**src/rtl/ps2_kbd_pkg.sv**
```systemverilog
// Shared types, Set-2 scan-code constants and the make-code to ASCII translation.
package ps2_kbd_pkg;

  typedef enum logic [1:0] {
    ST_IDLE    = 2'd0,
    ST_BRK     = 2'd1,
    ST_EXT     = 2'd2,
    ST_EXT_BRK = 2'd3
  } kbd_state_t;

  localparam logic [7:0] SC_F0      = 8'hF0;
  localparam logic [7:0] SC_E0      = 8'hE0;
  localparam logic [7:0] SC_AA      = 8'hAA;
  localparam logic [7:0] SC_FA      = 8'hFA;
  localparam logic [7:0] SC_EE      = 8'hEE;
  localparam logic [7:0] SC_FE      = 8'hFE;
  localparam logic [7:0] SC_00      = 8'h00;
  localparam logic [7:0] SC_FF      = 8'hFF;
  localparam logic [7:0] SC_SHIFT_L = 8'h12;
  localparam logic [7:0] SC_SHIFT_R = 8'h59;
  localparam logic [7:0] SC_CTRL    = 8'h14;
  localparam logic [7:0] SC_CAPS    = 8'h58;
  localparam logic [7:0] SC_ENTER   = 8'h5A;
  localparam logic [7:0] LED_CMD    = 8'hED;

  // Keyboard self-test, ack, echo and resend responses carry no key information.
  function automatic logic is_ignored(input logic [7:0] code);
    return (code == SC_AA) || (code == SC_FA) || (code == SC_EE) ||
           (code == SC_FE) || (code == SC_00) || (code == SC_FF);
  endfunction

  // Returns {hit, ascii}; hit=0 means the code produces no character.
  function automatic logic [8:0] set2_to_ascii(input logic [7:0] code, input logic shift,
                                               input logic caps, input logic ctrl);
    logic       is_letter;
    logic       is_digit;
    logic [4:0] idx;
    logic [3:0] dig;
    logic       hit;
    logic [7:0] ascii;
    is_letter = 1'b1;
    is_digit  = 1'b0;
    idx       = 5'd0;
    dig       = 4'd0;
    hit       = 1'b0;
    ascii     = 8'h00;
    case (code)
      8'h1C: idx = 5'd0;   8'h32: idx = 5'd1;   8'h21: idx = 5'd2;   8'h23: idx = 5'd3;
      8'h24: idx = 5'd4;   8'h2B: idx = 5'd5;   8'h34: idx = 5'd6;   8'h33: idx = 5'd7;
      8'h43: idx = 5'd8;   8'h3B: idx = 5'd9;   8'h42: idx = 5'd10;  8'h4B: idx = 5'd11;
      8'h3A: idx = 5'd12;  8'h31: idx = 5'd13;  8'h44: idx = 5'd14;  8'h4D: idx = 5'd15;
      8'h15: idx = 5'd16;  8'h2D: idx = 5'd17;  8'h1B: idx = 5'd18;  8'h2C: idx = 5'd19;
      8'h3C: idx = 5'd20;  8'h2A: idx = 5'd21;  8'h1D: idx = 5'd22;  8'h22: idx = 5'd23;
      8'h35: idx = 5'd24;  8'h1A: idx = 5'd25;
      default: is_letter = 1'b0;
    endcase
    case (code)
      8'h45: begin is_digit = 1'b1; dig = 4'd0; end
      8'h16: begin is_digit = 1'b1; dig = 4'd1; end
      8'h1E: begin is_digit = 1'b1; dig = 4'd2; end
      8'h26: begin is_digit = 1'b1; dig = 4'd3; end
      8'h25: begin is_digit = 1'b1; dig = 4'd4; end
      8'h2E: begin is_digit = 1'b1; dig = 4'd5; end
      8'h36: begin is_digit = 1'b1; dig = 4'd6; end
      8'h3D: begin is_digit = 1'b1; dig = 4'd7; end
      8'h3E: begin is_digit = 1'b1; dig = 4'd8; end
      8'h46: begin is_digit = 1'b1; dig = 4'd9; end
      8'h29: begin hit = 1'b1; ascii = 8'h20; end
      8'h5A: begin hit = 1'b1; ascii = 8'h0D; end
      8'h66: begin hit = 1'b1; ascii = 8'h08; end
      8'h0D: begin hit = 1'b1; ascii = 8'h09; end
      8'h76: begin hit = 1'b1; ascii = 8'h1B; end
      default: ;
    endcase
    if (is_letter) begin
      hit = 1'b1;
      if (ctrl)              ascii = {3'b000, idx} + 8'h01;
      else if (shift ^ caps) ascii = 8'h41 + {3'b000, idx};
      else                   ascii = 8'h61 + {3'b000, idx};
    end else if (is_digit) begin
      hit = 1'b1;
      if (shift) begin
        case (dig)
          4'd0: ascii = 8'h29;  4'd1: ascii = 8'h21;  4'd2: ascii = 8'h40;
          4'd3: ascii = 8'h23;  4'd4: ascii = 8'h24;  4'd5: ascii = 8'h25;
          4'd6: ascii = 8'h5E;  4'd7: ascii = 8'h26;  4'd8: ascii = 8'h2A;
          default: ascii = 8'h28;
        endcase
      end else begin
        ascii = 8'h30 + {4'h0, dig};
      end
    end
    return {hit, ascii};
  endfunction

endpackage

```
**src/rtl/ps2_key_fifo.sv**
```systemverilog
// Synchronous first-word-fall-through FIFO for decoded ASCII characters.
module ps2_key_fifo #(
  parameter int DEPTH = 8
) (
  input  logic       clk,
  input  logic       rst_n,
  input  logic       i_push,
  input  logic [7:0] i_data,
  input  logic       i_pop,
  output logic [7:0] o_data,
  output logic       o_full,
  output logic       o_empty
);
  localparam int AW = $clog2(DEPTH);
  localparam int CW = AW + 1;

  logic [7:0]    r_mem [DEPTH];
  logic [AW-1:0] r_wr;
  logic [AW-1:0] r_rd;
  logic [CW-1:0] r_count;
  logic          w_push;
  logic          w_pop;

  assign o_empty = (r_count == '0);
  assign o_full  = (r_count == CW'(DEPTH));
  assign w_pop   = i_pop & ~o_empty;
  // A pop in the same cycle frees the slot, so a full FIFO still takes the push.
  assign w_push  = i_push & (~o_full | w_pop);

  always_ff @(posedge clk or negedge rst_n) begin
    if (!rst_n) begin
      r_wr    <= '0;
      r_rd    <= '0;
      r_count <= '0;
    end else begin
      if (w_push) r_wr <= r_wr + 1'b1;
      if (w_pop)  r_rd <= r_rd + 1'b1;
      case ({w_push, w_pop})
        2'b10:   r_count <= r_count + 1'b1;
        2'b01:   r_count <= r_count - 1'b1;
        default: r_count <= r_count;
      endcase
    end
  end

  always_ff @(posedge clk) begin
    if (w_push) r_mem[r_wr] <= i_data;
  end

  assign o_data = o_empty ? 8'h00 : r_mem[r_rd];

endmodule

```
**src/rtl/ps2_key_decoder.sv**
```systemverilog
// Set-2 scan byte decoder: prefix FSM, modifier tracking, ASCII FIFO.
// Build with PS2_CAPS_LED_EN defined to emit CapsLock LED commands on led_req/led_byte.
module ps2_key_decoder
  import ps2_kbd_pkg::*;
#(
  parameter int FIFO_DEPTH = 8
) (
  input  logic       clk,
  input  logic       rst_n,
  input  logic       in_valid,
  input  logic [7:0] in_byte,
  output logic       out_valid,
  input  logic       out_ready,
  output logic [7:0] out_ascii,
  output logic       caps_lock,
  output logic       overflow,
  output logic       led_req,
  output logic [7:0] led_byte,
  input  logic       led_ack
);
  kbd_state_t r_state;
  logic       r_shift_l;
  logic       r_shift_r;
  logic       r_ctrl;
  logic       r_caps;
  logic       r_caps_held;
  logic       r_overflow;
  logic [8:0] w_map;
  logic       w_push;
  logic [7:0] w_push_data;
  logic       w_pop;
  logic       w_full;
  logic       w_empty;
  logic       w_toggle;

  assign w_map = set2_to_ascii(in_byte, r_shift_l | r_shift_r, r_caps, r_ctrl);

  always_comb begin
    w_push      = 1'b0;
    w_push_data = w_map[7:0];
    if (in_valid) begin
      if (r_state == ST_IDLE && in_byte != SC_F0 && in_byte != SC_E0 && !is_ignored(in_byte)) begin
        w_push = w_map[8];
      end else if (r_state == ST_EXT && in_byte == SC_ENTER) begin
        w_push      = 1'b1;
        w_push_data = 8'h0D;
      end
    end
  end

  // Holding CapsLock repeats its make code; only the first one toggles.
  assign w_toggle = in_valid & (r_state == ST_IDLE) & (in_byte == SC_CAPS) & ~r_caps_held;

  always_ff @(posedge clk or negedge rst_n) begin
    if (!rst_n) begin
      r_state     <= ST_IDLE;
      r_shift_l   <= 1'b0;
      r_shift_r   <= 1'b0;
      r_ctrl      <= 1'b0;
      r_caps      <= 1'b0;
      r_caps_held <= 1'b0;
    end else if (in_valid) begin
      case (r_state)
        ST_IDLE: begin
          if (in_byte == SC_F0) begin
            r_state <= ST_BRK;
          end else if (in_byte == SC_E0) begin
            r_state <= ST_EXT;
          end else if (!is_ignored(in_byte)) begin
            if (in_byte == SC_SHIFT_L) r_shift_l <= 1'b1;
            if (in_byte == SC_SHIFT_R) r_shift_r <= 1'b1;
            if (in_byte == SC_CTRL)    r_ctrl    <= 1'b1;
            if (in_byte == SC_CAPS) begin
              if (!r_caps_held) r_caps <= ~r_caps;
              r_caps_held <= 1'b1;
            end
          end
        end
        ST_BRK: begin
          if (in_byte == SC_SHIFT_L) r_shift_l   <= 1'b0;
          if (in_byte == SC_SHIFT_R) r_shift_r   <= 1'b0;
          if (in_byte == SC_CTRL)    r_ctrl      <= 1'b0;
          if (in_byte == SC_CAPS)    r_caps_held <= 1'b0;
          r_state <= ST_IDLE;
        end
        ST_EXT: begin
          if (in_byte == SC_F0) begin
            r_state <= ST_EXT_BRK;
          end else begin
            if (in_byte == SC_CTRL) r_ctrl <= 1'b1;
            r_state <= ST_IDLE;
          end
        end
        default: begin
          if (in_byte == SC_CTRL) r_ctrl <= 1'b0;
          r_state <= ST_IDLE;
        end
      endcase
    end
  end

  assign w_pop = out_valid & out_ready;

  always_ff @(posedge clk or negedge rst_n) begin
    if (!rst_n)                         r_overflow <= 1'b0;
    else if (w_push && w_full && !w_pop) r_overflow <= 1'b1;
  end

  ps2_key_fifo #(
    .DEPTH(FIFO_DEPTH)
  ) u_fifo (
    .clk    (clk),
    .rst_n  (rst_n),
    .i_push (w_push),
    .i_data (w_push_data),
    .i_pop  (w_pop),
    .o_data (out_ascii),
    .o_full (w_full),
    .o_empty(w_empty)
  );

  assign out_valid = ~w_empty;
  assign caps_lock = r_caps;
  assign overflow  = r_overflow;

`ifdef PS2_CAPS_LED_EN
  logic       r_led_req;
  logic [7:0] r_led_byte;
  logic       r_led_stage;
  logic       r_led_restart;

  // A toggle during a pending command restarts at 0xED once the current byte is taken.
  always_ff @(posedge clk or negedge rst_n) begin
    if (!rst_n) begin
      r_led_req     <= 1'b0;
      r_led_byte    <= 8'h00;
      r_led_stage   <= 1'b0;
      r_led_restart <= 1'b0;
    end else if (r_led_req && led_ack) begin
      if (r_led_restart || w_toggle) begin
        r_led_byte    <= LED_CMD;
        r_led_stage   <= 1'b0;
        r_led_restart <= 1'b0;
      end else if (!r_led_stage) begin
        r_led_byte  <= {5'b00000, r_caps, 2'b00};
        r_led_stage <= 1'b1;
      end else begin
        r_led_req   <= 1'b0;
        r_led_byte  <= 8'h00;
        r_led_stage <= 1'b0;
      end
    end else if (w_toggle) begin
      if (!r_led_req) begin
        r_led_req   <= 1'b1;
        r_led_byte  <= LED_CMD;
        r_led_stage <= 1'b0;
      end else begin
        r_led_restart <= 1'b1;
      end
    end
  end

  assign led_req  = r_led_req;
  assign led_byte = r_led_byte;
`else
  logic w_unused_led;
  assign w_unused_led = led_ack ^ w_toggle;
  assign led_req      = 1'b0;
  assign led_byte     = 8'h00;
`endif

endmodule
```
**config.mk**
```make
export PLATFORM = asap7
export DESIGN_NAME = ps2_key_decoder
export DESIGN_NICKNAME = d
export VERILOG_FILES = /design/src/rtl/ps2_kbd_pkg.sv /design/src/rtl/ps2_key_fifo.sv /design/src/rtl/ps2_key_decoder.sv
export SDC_FILE = /design/constraint.sdc
export NUM_CORES = 1
export LEC_CHECK = 0
export BUFFER_PORTS_ARGS = -buffer_cell BUFx2_ASAP7_75t_R
export CAP_MARGIN = 20
export CORE_MARGIN = 1
export CORE_UTILIZATION = 55
export CORNER = TC
export DETAILED_ROUTE_END_ITERATION = 12
export PLACE_DENSITY = 0.89
export SYNTH_ARGS = -nofsm -noshare
export SYNTH_HDL_FRONTEND = slang
export SYNTH_HIERARCHICAL = 1
export SYNTH_MINIMUM_KEEP_SIZE = 0
export SYNTH_SLANG_ARGS = --single-unit
export TNS_END_PERCENT = 1
```
**constraint.sdc**
```tcl
# times in ps, capacitances in fF
create_clock -name clk -period 480 [get_ports clk]
set_input_delay 24 -clock clk [delete_from_list [all_inputs] [get_ports clk]]
set_output_delay 24 -clock clk [all_outputs]
set_load 0.5 [all_outputs]
```
**asap7_excerpts/config.mk**
```make
# Some lines of asap7/config.mk
# A value set with ?= is a default, which the design's own settings replace.
export DONT_USE_CELLS          = *x1p*_ASAP7* *xp*_ASAP7*
export DONT_USE_CELLS          += SDF* ICG*
export IO_PLACER_H             ?= M4
export IO_PLACER_V             ?= M5
export PLACE_DENSITY ?= 0.60
export MIN_ROUTING_LAYER       ?= M2
export MIN_CLK_ROUTING_LAYER   ?= M4
export MAX_ROUTING_LAYER       ?= M7
```
**asap7_excerpts/tech.lef**
```lef
# Some lines of asap7/lef/asap7_tech_1x_201209.lef
LAYER M2
  TYPE ROUTING ;
  DIRECTION HORIZONTAL ;
  WIDTH 0.018 ;
  PITCH 0.045 0.036 ;
END M2
LAYER M3
  TYPE ROUTING ;
  DIRECTION VERTICAL ;
  PITCH 0.036 ;
  WIDTH 0.018 ;
END M3
LAYER M4
  TYPE ROUTING ;
  DIRECTION HORIZONTAL ;
  PITCH 0.048 ;
  WIDTH 0.024 ;
END M4
LAYER M5
  TYPE ROUTING ;
  DIRECTION VERTICAL ;
  PITCH 0.048 ;
  WIDTH 0.024 ;
END M5
LAYER M6
  TYPE ROUTING ;
  DIRECTION HORIZONTAL ;
  PITCH 0.064 ;
  WIDTH 0.032 ;
END M6
LAYER M7
  TYPE ROUTING ;
  DIRECTION VERTICAL ;
  PITCH 0.064 ;
  WIDTH 0.032 ;
  TYPE ROUTING ;
  DIRECTION VERTICAL ;
END M7
# Some lines of asap7/lef/asap7sc7p5t_28_R_1x_220121a.lef
SITE asap7sc7p5t
  CLASS CORE ;
  SIZE 0.054 BY 0.270 ;
END asap7sc7p5t
```
**asap7_excerpts/setRC.tcl**
```tcl
# Some lines of asap7/setRC.tcl
# kohm/um and fF/um, for estimates until the routed wires are extracted.
set_layer_rc -layer M2 -resistance 4.62311E-02 -capacitance 1.84542E-01
set_layer_rc -layer M3 -resistance 3.63251E-02 -capacitance 1.53955E-01
set_layer_rc -layer M4 -resistance 2.03083E-02 -capacitance 1.89434E-01
set_layer_rc -layer M5 -resistance 1.93005E-02 -capacitance 1.71593E-01
set_layer_rc -layer M6 -resistance 1.18619E-02 -capacitance 1.76146E-01
set_layer_rc -layer M7 -resistance 1.25311E-02 -capacitance 1.47030E-01
set_wire_rc -signal -resistance 3.23151E-02 -capacitance 1.73323E-01
set_wire_rc -clock -resistance 5.13971E-02 -capacitance 1.44549E-01
```
**asap7_excerpts/cells.lib**
```liberty
/* Excerpt of the cell library that the flow read, with its values unchanged. It holds, for a
   selection of cell families, the type with the most total area after synthesis of run 1. Some
   cells of the worst setup path after synthesis of run 1 are included. Delay tables are given for
   some arcs of that path. All files have the units and conditions of the first. Other cells,
   attributes and tables are omitted. */
/* asap7/lib/NLDM/asap7sc7p5t_AO_RVT_TT_nldm_211120.lib.gz */
library (asap7sc7p5t_AO_RVT_TT_nldm_211120) {
  delay_model : table_lookup;
  capacitive_load_unit (1,ff);
  leakage_power_unit : "1pW";
  time_unit : "1ps";
  voltage_unit : "1V";
  input_threshold_pct_fall : 50;
  input_threshold_pct_rise : 50;
  nom_temperature : 25;
  nom_voltage : 0.7;
  output_threshold_pct_fall : 50;
  output_threshold_pct_rise : 50;
  slew_lower_threshold_pct_fall : 10;
  slew_lower_threshold_pct_rise : 10;
  slew_upper_threshold_pct_fall : 90;
  slew_upper_threshold_pct_rise : 90;
  operating_conditions (PVT_0P7V_25C) {
    process : 1;
    temperature : 25;
    voltage : 0.7;
  }
  cell (AO21x1_ASAP7_75t_R) {
    area : 0.08748;
    leakage_power () {
      value : 121.333;
    }
    pin (Y) {
      direction : output;
      function : "(A1 * A2) + (B)";
    }
    pin (A1) {
      direction : input;
      capacitance : 0.556025;
    }
    pin (A2) {
      direction : input;
      capacitance : 0.57002;
    }
    pin (B) {
      direction : input;
      capacitance : 0.570737;
    }
  }
}
/* asap7/lib/NLDM/asap7sc7p5t_INVBUF_RVT_TT_nldm_220122.lib.gz */
library (asap7sc7p5t_INVBUF_RVT_TT_nldm_211120) {
  cell (INVx1_ASAP7_75t_R) {
    area : 0.04374;
    leakage_power () {
      value : 51.1588;
    }
    pin (Y) {
      direction : output;
      function : "!A";
    }
    pin (A) {
      direction : input;
      capacitance : 0.619928;
    }
  }
}
/* asap7/lib/NLDM/asap7sc7p5t_OA_RVT_TT_nldm_211120.lib.gz */
library (asap7sc7p5t_OA_RVT_TT_nldm_211120) {
  cell (OA211x2_ASAP7_75t_R) {
    area : 0.11664;
    leakage_power () {
      value : 158.446;
    }
    pin (Y) {
      direction : output;
      function : "(A1 * B * C) + (A2 * B * C)";
    }
    pin (A1) {
      direction : input;
      capacitance : 0.488092;
    }
    pin (A2) {
      direction : input;
      capacitance : 0.516908;
    }
    pin (B) {
      direction : input;
      capacitance : 0.393812;
    }
    pin (C) {
      direction : input;
      capacitance : 0.404454;
    }
  }
}
/* asap7/lib/NLDM/asap7sc7p5t_SEQ_RVT_TT_nldm_220123.lib */
library (asap7sc7p5t_SEQ_RVT_TT_nldm_220123) {
  cell (DFFHQNx1_ASAP7_75t_R) {
    area : 0.2916;
    leakage_power () {
      value : 229.737;
    }
    pin (QN) {
      direction : output;
      function : "IQN";
    }
    pin (CLK) {
      direction : input;
      capacitance : 0.474736;
    }
    pin (D) {
      direction : input;
      capacitance : 0.558822;
    }
    ff (IQN,IQNN) {
      clocked_on : "CLK";
      next_state : "!D";
    }
  }
}
/* asap7/lib/NLDM/asap7sc7p5t_SIMPLE_RVT_TT_nldm_211120.lib.gz */
library (asap7sc7p5t_SIMPLE_RVT_TT_nldm_211120) {
  lu_table_template (delay_template_7x7_x1) {
    variable_1 : input_net_transition;
    variable_2 : total_output_net_capacitance;
  }
  cell (AND3x1_ASAP7_75t_R) {
    area : 0.08748;
    leakage_power () {
      value : 100.76;
    }
    pin (Y) {
      direction : output;
      function : "(A * B * C)";
    }
    pin (A) {
      direction : input;
      capacitance : 0.589755;
    }
    pin (B) {
      direction : input;
      capacitance : 0.553015;
    }
    pin (C) {
      direction : input;
      capacitance : 0.55229;
    }
  }
  cell (AND4x1_ASAP7_75t_R) {
    area : 0.10206;
    pin (Y) {
      direction : output;
      function : "(A * B * C * D)";
      timing () {
        related_pin : "C";
        timing_sense : positive_unate;
        timing_type : combinational;
        cell_fall (delay_template_7x7_x1) {
          index_1 ("5, 10, 20, 40, 80, 160, 320");
          index_2 ("0.72, 1.44, 2.88, 5.76, 11.52, 23.04, 46.08");
          values ( \
            "15.4889, 18.1904, 23.1494, 32.6273, 51.3427, 88.7078, 163.328", \
            "17.2999, 20.0304, 24.949, 34.4125, 53.1423, 90.5027, 165.12", \
            "20.7976, 23.5052, 28.4402, 37.9153, 56.6586, 94.0256, 168.648", \
            "26.3969, 29.1958, 34.2099, 43.7206, 62.4845, 99.8579, 174.484", \
            "33.9494, 36.8905, 42.0446, 51.5928, 70.4404, 107.837, 182.466", \
            "43.8102, 47.0604, 52.4194, 62.1457, 80.9593, 118.422, 193.137", \
            "56.9642, 60.6823, 66.5318, 76.4579, 95.2125, 132.589, 207.328" \
          );
        }
      }
    }
    pin (A) {
      direction : input;
      capacitance : 0.59462;
    }
    pin (B) {
      direction : input;
      capacitance : 0.552521;
    }
    pin (C) {
      direction : input;
      capacitance : 0.549304;
    }
    pin (D) {
      direction : input;
      capacitance : 0.567779;
    }
  }
  cell (FAx1_ASAP7_75t_R) {
    area : 0.20412;
    pin (CON) {
      direction : output;
      function : "(!A * !B) + (!A * !CI) + (!B * !CI)";
    }
    pin (SN) {
      direction : output;
      function : "(A * B * !CI) + (A * !B * CI) + (!A * B * CI) + (!A * !B * !CI)";
      timing () {
        related_pin : "A";
        timing_sense : non_unate;
        timing_type : combinational;
        cell_fall (delay_template_7x7_x1) {
          index_1 ("5, 10, 20, 40, 80, 160, 320");
          index_2 ("0.72, 1.44, 2.88, 5.76, 11.52, 23.04, 46.08");
          values ( \
            "37.6963, 51.3093, 78.3153, 132.082, 239.667, 454.562, 884.123", \
            "39.3548, 52.9734, 79.995, 133.815, 240.946, 456.238, 885.907", \
            "42.1307, 55.8425, 82.9065, 136.755, 244.419, 459.025, 888.839", \
            "47.0917, 61.0362, 88.2461, 142.136, 249.527, 464.648, 894.369", \
            "55.6047, 70.3093, 98.3887, 152.604, 260.306, 474.938, 904.878", \
            "67.7653, 84.6533, 115.676, 172.79, 281.678, 496.243, 925.904", \
            "84.3929, 104.556, 141.272, 205.153, 319.879, 538.53, 966.149" \
          );
        }
      }
    }
    pin (A) {
      direction : input;
      capacitance : 1.82696;
    }
    pin (B) {
      direction : input;
      capacitance : 1.99671;
    }
    pin (CI) {
      direction : input;
      capacitance : 1.49446;
    }
  }
  cell (NOR2x1_ASAP7_75t_R) {
    area : 0.08748;
    pin (Y) {
      direction : output;
      function : "(!A * !B)";
      timing () {
        related_pin : "B";
        timing_sense : negative_unate;
        timing_type : combinational;
        cell_fall (delay_template_7x7_x1) {
          index_1 ("5, 10, 20, 40, 80, 160, 320");
          index_2 ("0.72, 1.44, 2.88, 5.76, 11.52, 23.04, 46.08");
          values ( \
            "7.43746, 9.9339, 14.7059, 24.0768, 42.7838, 80.1094, 154.764", \
            "9.06089, 11.5417, 16.4448, 25.7787, 44.5342, 81.8424, 156.466", \
            "11.6821, 14.8341, 19.867, 29.299, 48.0189, 85.2409, 159.968", \
            "15.2783, 19.5744, 26.2043, 36.3938, 55.0684, 92.5107, 166.811", \
            "20.1884, 25.9605, 35.1044, 48.7026, 69.7167, 107.044, 181.205", \
            "26.9752, 34.8514, 47.2917, 66.0905, 94.0984, 135.964, 210.14", \
            "36.3657, 47.0843, 63.6853, 89.4632, 127.108, 184.665, 268.804" \
          );
        }
      }
    }
    pin (A) {
      direction : input;
      capacitance : 1.00136;
    }
    pin (B) {
      direction : input;
      capacitance : 1.01718;
    }
  }
}
```
== Cells and area after synthesis of run 1, for the excerpt's cell types ==
{| class="wikitable"
|+ Instances and area
! cell !! number !! area of all instances (um2)
|-
| DFFHQNx1 || 64 || 18.662
|-
| AO21x1 || 86 || 7.523
|-
| AND3x1 || 82 || 7.173
|-
| INVx1 || 96 || 4.199
|-
| AND4x1 || 27 || 2.756
|-
| OA211x2 || 22 || 2.566
|-
| NOR2x1 || 10 || 0.875
|-
| FAx1 || 1 || 0.204
|-
| other types (38) || 280 || 34.161
|-
| all cells || 668 || 78.120
|}

== Worst setup path after synthesis of run 1, arc by arc ==
OpenSTA, ideal clock, no wires.

* Kind: input -> register
* Input arrival: 24.0 ps

{| class="wikitable"
|+ Arcs
! cell !! pins !! edge in and out !! input slew (ps) !! load (fF) !! arc delay (ps)
|-
| BUFx3 || A->Y || rise->rise || 0.0 || 5.44 || 19.7
|-
| NOR2x1 || B->Y || rise->fall || 20.1 || 2.02 || 16.9
|-
| AND3x1 || C->Y || fall->fall || 18.6 || 0.63 || 19.7
|-
| BUFx3 || A->Y || fall->fall || 7.9 || 6.43 || 24.4
|-
| AO222x2 || B1->Y || fall->fall || 18.9 || 0.57 || 42.1
|-
| OR4x1 || D->Y || fall->fall || 12.6 || 0.57 || 37.3
|-
| OR4x1 || D->Y || fall->fall || 13.0 || 2.45 || 46.9
|-
| OA31x2 || A1->Y || fall->fall || 25.9 || 1.07 || 27.7
|-
| OR2x2 || B->Y || fall->fall || 12.1 || 0.93 || 23.6
|-
| BUFx2 || A->Y || fall->fall || 9.5 || 6.23 || 29.1
|-
| OR3x1 || B->Y || fall->fall || 25.1 || 1.67 || 36.7
|-
| INVx1 || A->Y || fall->rise || 18.5 || 2.65 || 19.6
|-
| FAx1 || A->SN || rise->fall || 27.0 || 1.96 || 67.4
|-
| AND4x1 || C->Y || fall->fall || 48.2 || 0.57 || 27.4
|-
| AO21x1 || B->Y || fall->fall || 8.6 || 0.87 || 22.3
|-
| AOI221x1 || C->Y || fall->rise || 11.5 || 0.56 || 13.4
|}

* Arrival time: 498.1 ps
* Required time: 451.6 ps
* Path slack: -46.5 ps

==> results_dict.tcl, run 1 <==
set metrics [dict create \
    async_reset_ff_share_pct 22.0 \
    final-seq-area_um2 25.5 \
    hold_viol_final 0 \
    slew_headroom_pct 57.0 \
    utilization_pct 62.7 \
    post-cts-setup-buffers 0 \
    area_growth_syn_to_layout_pct 10.8 \
    cp_common_cell "INVx1" \
    period_needed_ps 440 \
    fp.dieW_um 13.9 \
    yosysWarnings 33 \
    worst_slack_ps 39.7 \
    power_density_mw_per_mm2 10400 \
    cts_buffer_depth 2 \
    final_cells 819 \
    fillCellCount 686 \
    routedLengthm2_um 558 \
    drt_iter0_drc 177 \
    crit_arrival_ps 500 \
    layout-drive-gt1-share_pct 28.2 \
    gp_congestion 0.574 \
    initial_core_util_pct 56.6 \
    place_hpwl_um 1160 \
    synth_seq_area_share_pct 32.6 \
    syn_area_um2 78.1 \
    yosysUniqueCellTypes 46 \
    grt_pass1_wl_um 2590 \
    cts-root-buf "BUFx4" \
    max_freq_mhz 2270 \
    synth_largest_area_cell "DFFHQNx1" \
    synth_ff_type "DFFHQNx1" \
    slew_violations 0 \
    dieArea_um2 194 \
    synth_cells 668 \
    clock_sinks 82 \
    ys_ff_latch 82 \
    critical_path_required_ps 540 \
    firstDrtPassIters 4 \
    grt_start_max_net_pins 50 \
    layout.nets 742 \
    cts_tree "done" \
    status "complete, no violations" \
    finalSetupTns_ps 0 \
    wirelength_um 1590 \
    grt_use_total_pct 10.1 \
    multi_input_comb_area_um2 44.2 \
    cts_inserted_buffers 9 \
    fin_total_pwr_mw 0.903 \
    hold_class "in -> reg" \
    die_h_um 13.9 \
    max_slew.worst_pin.slew_ps 138 \
    clk_latency_ps 65 \
    num_rows 43 \
    vias 6138 \
    endpoint_kind "flop" \
    grt_pass1_vias 5669 \
    worstSetupPathType "reg -> reg" \
    route.m3.wl_um 838 \
    design_area_um2 86.5 \
    critPathMaxStageDelay_ps 81 \
    synth.top_cell.area_share_pct 23.9 \
    place_area_um2 83.1 \
    crit_chain "AND3x2, NAND2x2, INVx3, INVx1, AND2x2, INVx1, OR3x1, INVx2, FAx1, INVx1, OR4x1, OA211x2, OR4x1" \
    cp_top_family "simple AND/OR/NAND/NOR gates" \
    rsz0062_at_grt "false" \
    p_leak_nw 78.6 \
    synth_area_per_cell_um2 0.117 \
    port_buffers 22 \
    path_buf_inv 5 \
    fin_crit_sh_pct 91.7 \
    antenna_cells 0 \
    ioPinCount 33 \
    dr_wl_m4_um 164 \
    synthTopCellsByArea "DFFHQNx1, AO21x1, AND3x1, DFFASRHQNx1, INVx1" \
    drv_cap 0 \
    dp_cells 798 \
    whs_ps 8.20 \
    place_ws_ps -12.5 \
    setup_viol 0 \
    ir_drop_mv 5.18 \
    post_drt_wl_per_cell_um 1.94 \
    crit_path_top_delay_cell "DFFASRHQNx1" \
    cp_max_fo 11 \
    drc_errors 0 \
    antenna_left 0 \
    h-tree-depth 3 \
    overflow 0 \
    clkTransAtPathRegs_ps 27 \
    finClkSkew_ps 4.06 \
    via_per_inst 7.49 \
    start_kind "flop" \
    coreArea_um2 138 \
]
[worst reg2reg max path, stage by stage (launching register included)]
cell	delay, ps
DFFASRHQNx1	81
AND3x2	46
NAND2x2	25
INVx3	22
INVx1	13
AND2x2	23
INVx1	20
OR3x1	27
INVx2	13
FAx1	36
INVx1	19
OR4x1	39
OA211x2	36
OR4x1	38
[flip-flops by register name, indices dropped and copies added (netlist names)]
register        cells
r_state             2
u_fifo/r_mem       64
u_fifo/r_rd         3
r_caps_held         1
u_fifo/r_count      4
r_shift_r           1
overflow            1
r_ctrl              1
r_shift_l           1
u_fifo/r_wr         3
caps_lock           1
[cell usage in the layout, fill, tap and decap left out, drive strengths merged, types with 22 or more instances in the layout]
| cell | count |
|---|---|
| AND2 | 49 |
| OA211 | 22 |
| AND3 | 84 |
| NAND2 | 29 |
| BUF | 76 |
| AO21 | 86 |
| INV | 98 |
| AND4 | 27 |
| DFFHQN | 64 |
[cell families (layout without fill, tap and decap cells)]
group                      count (synthesis)  in the layout  synth area share (%)
DFF                                       82             82                  32.6
xor gates and xnor gates                   9              9                  1.85
adders and majority gates                  2              2                 0.429
buffers and inverters                    144            177                  10.7
and+or+nand+nor                          257            257                  31.0
other                                      3             35                 0.168
AOI/OAI and AO/OA                        171            171                  23.3
[routing by layer]
metal,GRT usage (%),up-vias,share of wire (%)
M5,1.71,0,1.6
M4,2.73,32,10
M2,22.2,3287,35
M3,22.0,418,53
M7,0,-,0
M1,-,2401,-
M6,0,0,0
[where the power goes]
part | internal, mW | switching (mW)
Clock | 0.0905 | 0.0822
Combinational | 0.205 | 0.205
Sequential | 0.274 | 0.0464
[what timing repair did]
| action | 4_1_cts | 5_1_grt |
|---|---|---|
| setup endpoints to repair | 0 | 0 |
| gates resized for setup | 0 | 0 |
| hold buffers | 4 | 1 |
| hold endpoints to repair | 20 | 1 |
[cell type report]
| class | count | area share [%] |
|---|---|---|
| Clock buffer | 12 | 2.31 |
| Clock inverter | 4 | 1.25 |
| Inverter | 97 | 4.97 |
| Multi-Input combinational cell | 439 | 51.1 |
| Sequential cell | 82 | 29.4 |
| Tap cell | 86 | 2.90 |
| Tie cell | 35 | 1.77 |
| Timing Repair Buffer | 64 | 6.28 |
[path summary, 6_finish.rpt]
kind,slack (ps),from,cells past startpoint,end
max in group asynchronous,442,rst_n,4,r_ctrl$_DFFE_PN0P_
min,8,in_valid,4,r_state[0]$_DFFE_PN0P_
min reg2reg,63,r_ctrl$_DFFE_PN0P_,1,r_ctrl$_DFFE_PN0P_
max reg2reg,40,u_fifo/r_count[1]$_DFFE_PN0P_,13,u_fifo/r_count[2]$_DFFE_PN0P_
max,40,u_fifo/r_count[1]$_DFFE_PN0P_,13,u_fifo/r_count[2]$_DFFE_PN0P_
min in group asynchronous,12,rst_n,4,u_fifo/r_wr[1]$_DFFE_PN0P_
[cell usage after synthesis, types with 10 or more instances]
library cell and n:
NOR2x1 10, AOI22x1 11, OR4x1 21, DFFASRHQNx1 18, AO21x1 86, AND2x2 45, BUFx2 32, OR3x1 16
OA211x2 22, NAND2x1 26, INVx1 96, AND4x1 27, OR2x2 10, AND3x1 82, DFFHQNx1 64, OA21x2 21
Note: power is estimated with default switching activity, not from simulation.
==> run 2: changes to the inputs <==
--- a/config.mk
+++ b/config.mk
@@ -14,7 +14,5 @@
 export PLACE_DENSITY = 0.89
 export SYNTH_ARGS = -nofsm -noshare
 export SYNTH_HDL_FRONTEND = slang
-export SYNTH_HIERARCHICAL = 1
-export SYNTH_MINIMUM_KEEP_SIZE = 0
 export SYNTH_SLANG_ARGS = --single-unit
 export TNS_END_PERCENT = 1
==> results_dict.tcl, run 2 <==
set metrics [dict create \
    vias 5024 \
    setup_viol 0 \
    async_reset_ff_share_pct 24.3 \
    crit_arrival_ps 462 \
    largest_registers "u_fifo.r_mem x56, u_fifo.r_count x4" \
    synth_largest_area_cell "DFFHQNx1" \
    cp_max_fo 10 \
    final_cells 685 \
    finClkSkew_ps 4.34 \
    via_per_inst 7.33 \
    cts-root-buf "BUFx4" \
    overflow 0 \
    p_leak_nw 63.6 \
    slew_violations 0 \
    fp.dieW_um 13.2 \
    place_area_um2 71.4 \
    h-tree-depth 3 \
    num_rows 41 \
    synth_seq_area_share_pct 33.5 \
    crit_path_top_delay_cell "DFFASRHQNx1" \
    dp_cells 665 \
    initial_core_util_pct 55.8 \
    clock_sinks 74 \
    syn_area_um2 69.1 \
    post_drt_wl_per_cell_um 1.79 \
    synthTopCellsByCount "NAND2x1, OA21x2, DFFHQNx1, INVx1, AND3x1" \
    ioPinCount 33 \
    port_buffers 21 \
    grt_pass1_vias 4655 \
    clockPowerShare_pct 17.0 \
    clk_latency_ps 63 \
    status "complete, no violations" \
    coreArea_um2 124 \
    period_needed_ps 416 \
    synth_area_per_cell_um2 0.122 \
    area_growth_syn_to_layout_pct 7.30 \
    clkTransAtPathRegs_ps 24 \
    firstDrtPassIters 4 \
    power_density_mw_per_mm2 12800 \
    design_area_um2 74.1 \
    drv_cap 0 \
    critical_path_required_ps 525 \
    synth_cells 568 \
    switching_power_mw 0.299 \
    fin_crit_sh_pct 86.7 \
    max_slew.worst_pin.slew_ps 178 \
    yosysWarnings 1 \
    yosysUniqueCellTypes 39 \
    switching_share_pct 31.5 \
    cts_inserted_buffers 9 \
    synth.top_cell.area_share_pct 23.6 \
    combPwrFrac_pct 41.9 \
    synth_ff_type "DFFHQNx1" \
    grt_pass1_wl_um 2080 \
    worstSetupPathType "reg -> reg" \
    hold_class "in -> reg" \
    antenna_cells 0 \
    yosysMostFrequentCell "NAND2x1" \
    crit_chain "AND2x2, AND2x2, AOI21x1, AND4x1, AO32x2, AND3x1, FAx1, AO21x1, AOI211x1, AO21x1, XNOR2x2" \
    drt_iter0_drc 125 \
    start_kind "flop" \
    layout_commonest_cell "NAND2x1" \
    ir_drop_mv 8.67 \
    synthTopCellsByArea "DFFHQNx1, NAND2x1, OA21x2, DFFASRHQNx1, OA211x2" \
    critPathMaxStageDelay_ps 82 \
    p_int_mw 0.651 \
    grt_use_total_pct 8.68 \
    regMostFlops "u_fifo.r_mem" \
    hold_viol_final 0 \
    endpoint_kind "flop" \
    cts_buffer_depth 2 \
    place_hpwl_um 896 \
    antenna_left 0 \
    largest_reg_flops 56 \
    cp_top_family "simple AND/OR/NAND/NOR gates" \
    finalSetupTns_ps 0 \
    gp_congestion 0.544 \
    dieArea_um2 174 \
    rsz0062_at_grt "false" \
    max_freq_mhz 2400 \
    layout-drive-gt1-share_pct 34.0 \
    layout_common_cells "NAND2x1, OA21x2, DFFHQNx1, INVx1, AND3x1" \
    wirelength_um 1220 \
    grt_start_max_net_pins 60 \
    post-cts-setup-buffers 0 \
    seqPwrFrac_pct 41.1 \
    cts_tree "done" \
    path_buf_inv 0 \
    slew_headroom_pct 44.3 \
    layout.nets 612 \
    die_h_um 13.2 \
    fillCellCount 601 \
    drc_errors 0 \
    ys_ff_latch 74 \
]
## run 2: changes by cell type after synthesis, moves of 9 or more
cell,change
AO21x1,-66
AND2x2,-23
INVx1,-42
OA21x2,+48
AOI22x1,-11
AND3x1,-49
OR3x1,+9
NAND2x1,+75
AND4x1,-18
OR4x1,-12
## run 2: power groups by stage
stage,Sequential (mW),Clock [mW],Combinational (mW)
finish,0.390,0.162,0.399
detailed placement,0.398,0,0.396
global route,0.396,0.167,0.419
global placement,0.395,0,0.388
CTS,0.390,0.162,0.399
floorplan,0.384,0,0.362
## run 2: worst min-delay path: stages
cell    delay, ps
BUFx2          28
AND3x1         21
AO21x1         17
## run 2: path summary, 6_finish.rpt
kind | start | endpoint | slack [ps] | depth (start not counted)
worst max register to register | r_state[0]$_DFFE_PN0P_ | u_fifo.r_count[2]$_DFFE_PN0P_ | 64 | 11
worst min-delay path | in_byte[4] | r_state[0]$_DFFE_PN0P_ | 11 | 3
worst min register to register | overflow$_DFFE_PN0P_ | overflow$_DFFE_PN0P_ | 56 | 1
worst max-delay path | r_state[0]$_DFFE_PN0P_ | u_fifo.r_count[2]$_DFFE_PN0P_ | 64 | 11
max in group asynchronous | rst_n | u_fifo.r_wr[2]$_DFFE_PN0P_ | 444 | 4
min in group asynchronous | rst_n | u_fifo.r_count[0]$_DFFE_PN0P_ | 12 | 4
## run 2: logic make-up (layout without fill, tap and decap cells)
family                   count (synthesis)  count (layout)  share of synthesized area, %
buffers and inverters                   99             108                          8.99
XOR/XNOR                                14              14                          3.25
AND/OR/NAND/NOR                        228             228                          30.2
AO/OA/AOI/OAI                          149             149                          23.4
other                                    2              28                         0.127
flip-flops                              74              74                          33.5
adder cells (fa/ha/maj)                  2               2                         0.486
## run 2: layout make-up
class / count / area [µm²] / share of cell area (%)
sequential: 74 / 23.2 / 31.2
clock buffer: 15 / 2.39 / 3.23
timing repair buffer: 36 / 2.78 / 3.76
inverter: 56 / 2.48 / 3.34
multi-input combinational: 393 / 39.6 / 53.5
clock inverter: 1 / 0.0729 / 0.0984
tap: 82 / 2.39 / 3.23
tie: 28 / 1.22 / 1.65
## run 2: through the flow
stage                     util, %  setup WS (ps)  hold slack, ps  power, mW
after floorplan                 -           74.2            2.84      0.746
after global placement       57.7           21.1            35.9      0.784
after detailed placement     57.7           13.1            36.5      0.793
after CTS                    59.9           65.9            9.97      0.952
after global routing         59.9           52.4            9.96      0.983
final                        59.9           63.6            11.4      0.951
## run 2: metal layers
layer | GRT usage, % | vias to the layer above | routed length (µm) | part of all wire [%]
M5 | 1.97 | 0 | 20 | 1.6
M2 | 19.4 | 2704 | 445 | 36
M3 | 18.9 | 319 | 647 | 53
M4 | 1.74 | 26 | 110 | 9.0
M6 | 0 | 0 | 0 | 0
M1 | - | 1975 | - | -
M7 | 0 | - | 0 | 0
## run 2: what timing repair did
| action | CTS | global route |
|---|---|---|
| gates resized for setup | 0 | 0 |
| endpoints found under the hold margin | 20 | 0 |
| hold buffers | 4 | 0 |
==> run 3: changes to the inputs <==
--- a/config.mk
+++ b/config.mk
@@ -5,6 +5,7 @@
 export SDC_FILE = /design/constraint.sdc
 export NUM_CORES = 1
 export LEC_CHECK = 0
+export ABC_AREA = 1
 export BUFFER_PORTS_ARGS = -buffer_cell BUFx2_ASAP7_75t_R
 export CAP_MARGIN = 20
 export CORE_MARGIN = 1
@@ -14,5 +15,7 @@
 export PLACE_DENSITY = 0.89
 export SYNTH_ARGS = -nofsm -noshare
 export SYNTH_HDL_FRONTEND = slang
+export SYNTH_HIERARCHICAL = 1
+export SYNTH_MINIMUM_KEEP_SIZE = 0
 export SYNTH_SLANG_ARGS = --single-unit
 export TNS_END_PERCENT = 1
==> results_dict.tcl, run 3 <==
set metrics [dict create \
    seqPwrFrac_pct 35.9 \
    port_buffers 22 \
    grt_pass1_wl_um 2500 \
    regMostFlops "u_fifo/r_mem" \
    route.m3.wl_um 773 \
    ir_drop_mv 2.53 \
    endpoint_kind "output pin" \
    fin_crit_sh_pct 85.7 \
    worstSetupPathType "reg -> out" \
    cts_tree "done" \
    synth_largest_area_cell "DFFHQNx1" \
    switching_power_mw 0.369 \
    ff2ff_path_depth 12 \
    num_rows 46 \
    yosysMostFrequentCell "NAND2x1" \
    max_freq_mhz 2430 \
    status "complete, no violations" \
    synth_seq_area_share_pct 28.8 \
    area_growth_syn_to_layout_pct 5.72 \
    post-cts-setup-buffers 0 \
    overflow 0 \
    slew_violations 0 \
    final_cells 887 \
    cp_max_fo 13 \
    place_hpwl_um 1140 \
    start_kind "flop" \
    slew_headroom_pct 51.5 \
    via_per_inst 6.87 \
    combPwrFrac_pct 48.8 \
    synthTopCellsByArea "DFFHQNx1, NAND2x1, OAI21x1, DFFASRHQNx1, OR3x1" \
    drt_iter0_drc 169 \
    layout_commonest_cell "NAND2x1" \
    largest_reg_flops 64 \
    die_h_um 14.7 \
    period_needed_ps 411 \
    cts_buffer_depth 2 \
    rsz0062_at_grt "false" \
    ys_ff_latch 82 \
    synth.top_cell.area_share_pct 21.1 \
    clock_sinks 82 \
    drc_errors 0 \
    grt_pass1_vias 5571 \
    clk_latency_ps 63 \
    synth_ff_type "DFFHQNx1" \
    post_drt_wl_per_cell_um 1.69 \
    dieArea_um2 216 \
    antenna_left 0 \
    drv_cap 0 \
    synthTopCellsByCount "NAND2x1, INVx1, OAI21x1, DFFHQNx1, OR3x1" \
    ioPinCount 33 \
    utilization_pct 59.7 \
    finClkSkew_ps 3.70 \
    h-tree-depth 3 \
    async_reset_ff_share_pct 22.0 \
    finalSetupTns_ps 0 \
    power_density_mw_per_mm2 9380 \
    syn_area_um2 88.6 \
    gp_congestion 0.546 \
    dr_wl_m4_um 128 \
    min_path_cells 5 \
    hold_class "in -> reg" \
    p_int_mw 0.509 \
    yosysUniqueCellTypes 39 \
    antenna_cells 0 \
    p_leak_nw 79.0 \
    cts_resized 0 \
    layout_common_cells "NAND2x1, INVx1, OAI21x1, DFFHQNx1, OR3x1" \
    grt_start_max_net_pins 34 \
    initial_core_util_pct 56.5 \
    max_slew.worst_pin.slew_ps 155 \
    setup_viol 0 \
    worst_slack_ps 68.8 \
    coreArea_um2 157 \
    grt_use_total_pct 8.83 \
    yosysWarnings 33 \
    dp_cells 868 \
    clockPowerShare_pct 15.3 \
    crit_arrival_ps 387 \
    routedLengthm2_um 562 \
    layout-drive-gt1-share_pct 22.5 \
    clkTransAtPathRegs_ps 24 \
    largest_registers "u_fifo/r_mem x64, u_fifo/r_count x4" \
    critical_path_required_ps 456 \
    firstDrtPassIters 4 \
    cts_inserted_buffers 9 \
    layout.nets 805 \
    wirelength_um 1500 \
    switching_share_pct 42.0 \
    hold_viol_final 0 \
    whs_ps 2.56 \
    synth_area_per_cell_um2 0.117 \
    vias 6094 \
    fp.dieW_um 14.7 \
    synth_cells 758 \
    cts-root-buf "BUFx4" \
    place_ws_ps 30.5 \
]
## run 3: per-layer routing
metal | share of wire (%) | GRT usage [%] | up-vias
M6 | 0 | 0 | 0
M7 | 0 | 0 | -
M5 | 2.2 | 1.98 | 0
M3 | 52 | 18.4 | 305
M2 | 38 | 20.6 | 3301
M1 | - | - | 2456
M4 | 8.6 | 1.79 | 32
## run 3: power by group through the flow
stage	clock network [mW]	logic, mW	registers, mW
CTS	0.135	0.428	0.316
detailed placement	0	0.427	0.325
floorplan	0	0.389	0.305
global placement	0	0.423	0.324
finish	0.134	0.429	0.316
global route	0.141	0.450	0.319
## run 3: path summary, 6_finish.rpt
check,endpoint,start,slack [ps]
min in group asynchronous,overflow$_DFFE_PN0P_,rst_n,14
worst min-delay path,overflow$_DFFE_PN0P_,out_ready,3
worst min register to register,overflow$_DFFE_PN0P_,overflow$_DFFE_PN0P_,59
max in group asynchronous,u_fifo/r_rd[1]$_DFFE_PN0P_,rst_n,442
worst max-delay path,out_ascii[4],u_fifo/r_rd[1]$_DFFE_PN0P_,69
worst max register to register,u_fifo/r_mem[2][5]$_DFFE_PP_,r_state[0]$_DFFE_PN0P_,83
## run 3: kinds of logic after synthesis
group / synth area share [%]
compound gates: 23.3
xor+xnor: 1.99
fa+ha+maj: 0.230
buf+inv: 10.6
flops: 28.8
other cells: 0.148
simple gates: 35.0
## run 3: area by class of cell
type                            count  area (µm²)
Clock buffer                       12        1.55
Clock inverter                      3       0.248
Fill cell                         787        63.2
Inverter                          118        5.50
Multi-Input combinational cell    512        53.7
Sequential cell                    82        25.5
Tap cell                           92        2.68
Tie cell                           29        1.27
Timing Repair Buffer               39        3.32
## run 3: stage by stage
step	cell area (µm²)	total power [mW]
after CTS	93.7	0.879
after detailed placement	91.6	0.752
after global placement	91.6	0.747
after global routing	93.7	0.910
after floorplan	89.8	0.694
final	93.7	0.879
## run 3: worst max-delay path, cell delays in order, from the launching register on
cell         delay [ps]
DFFASRHQNx1         101
NOR2x1               77
INVx1                48
OA21x2               34
AND3x1               29
NOR2x1               14
BUFx2                19
## run 3: repair_timing
action                                  4_1_cts  5_1_grt
hold buffers                                  4        0
endpoints found under the setup margin        0        0
hold endpoints to repair                     19        0
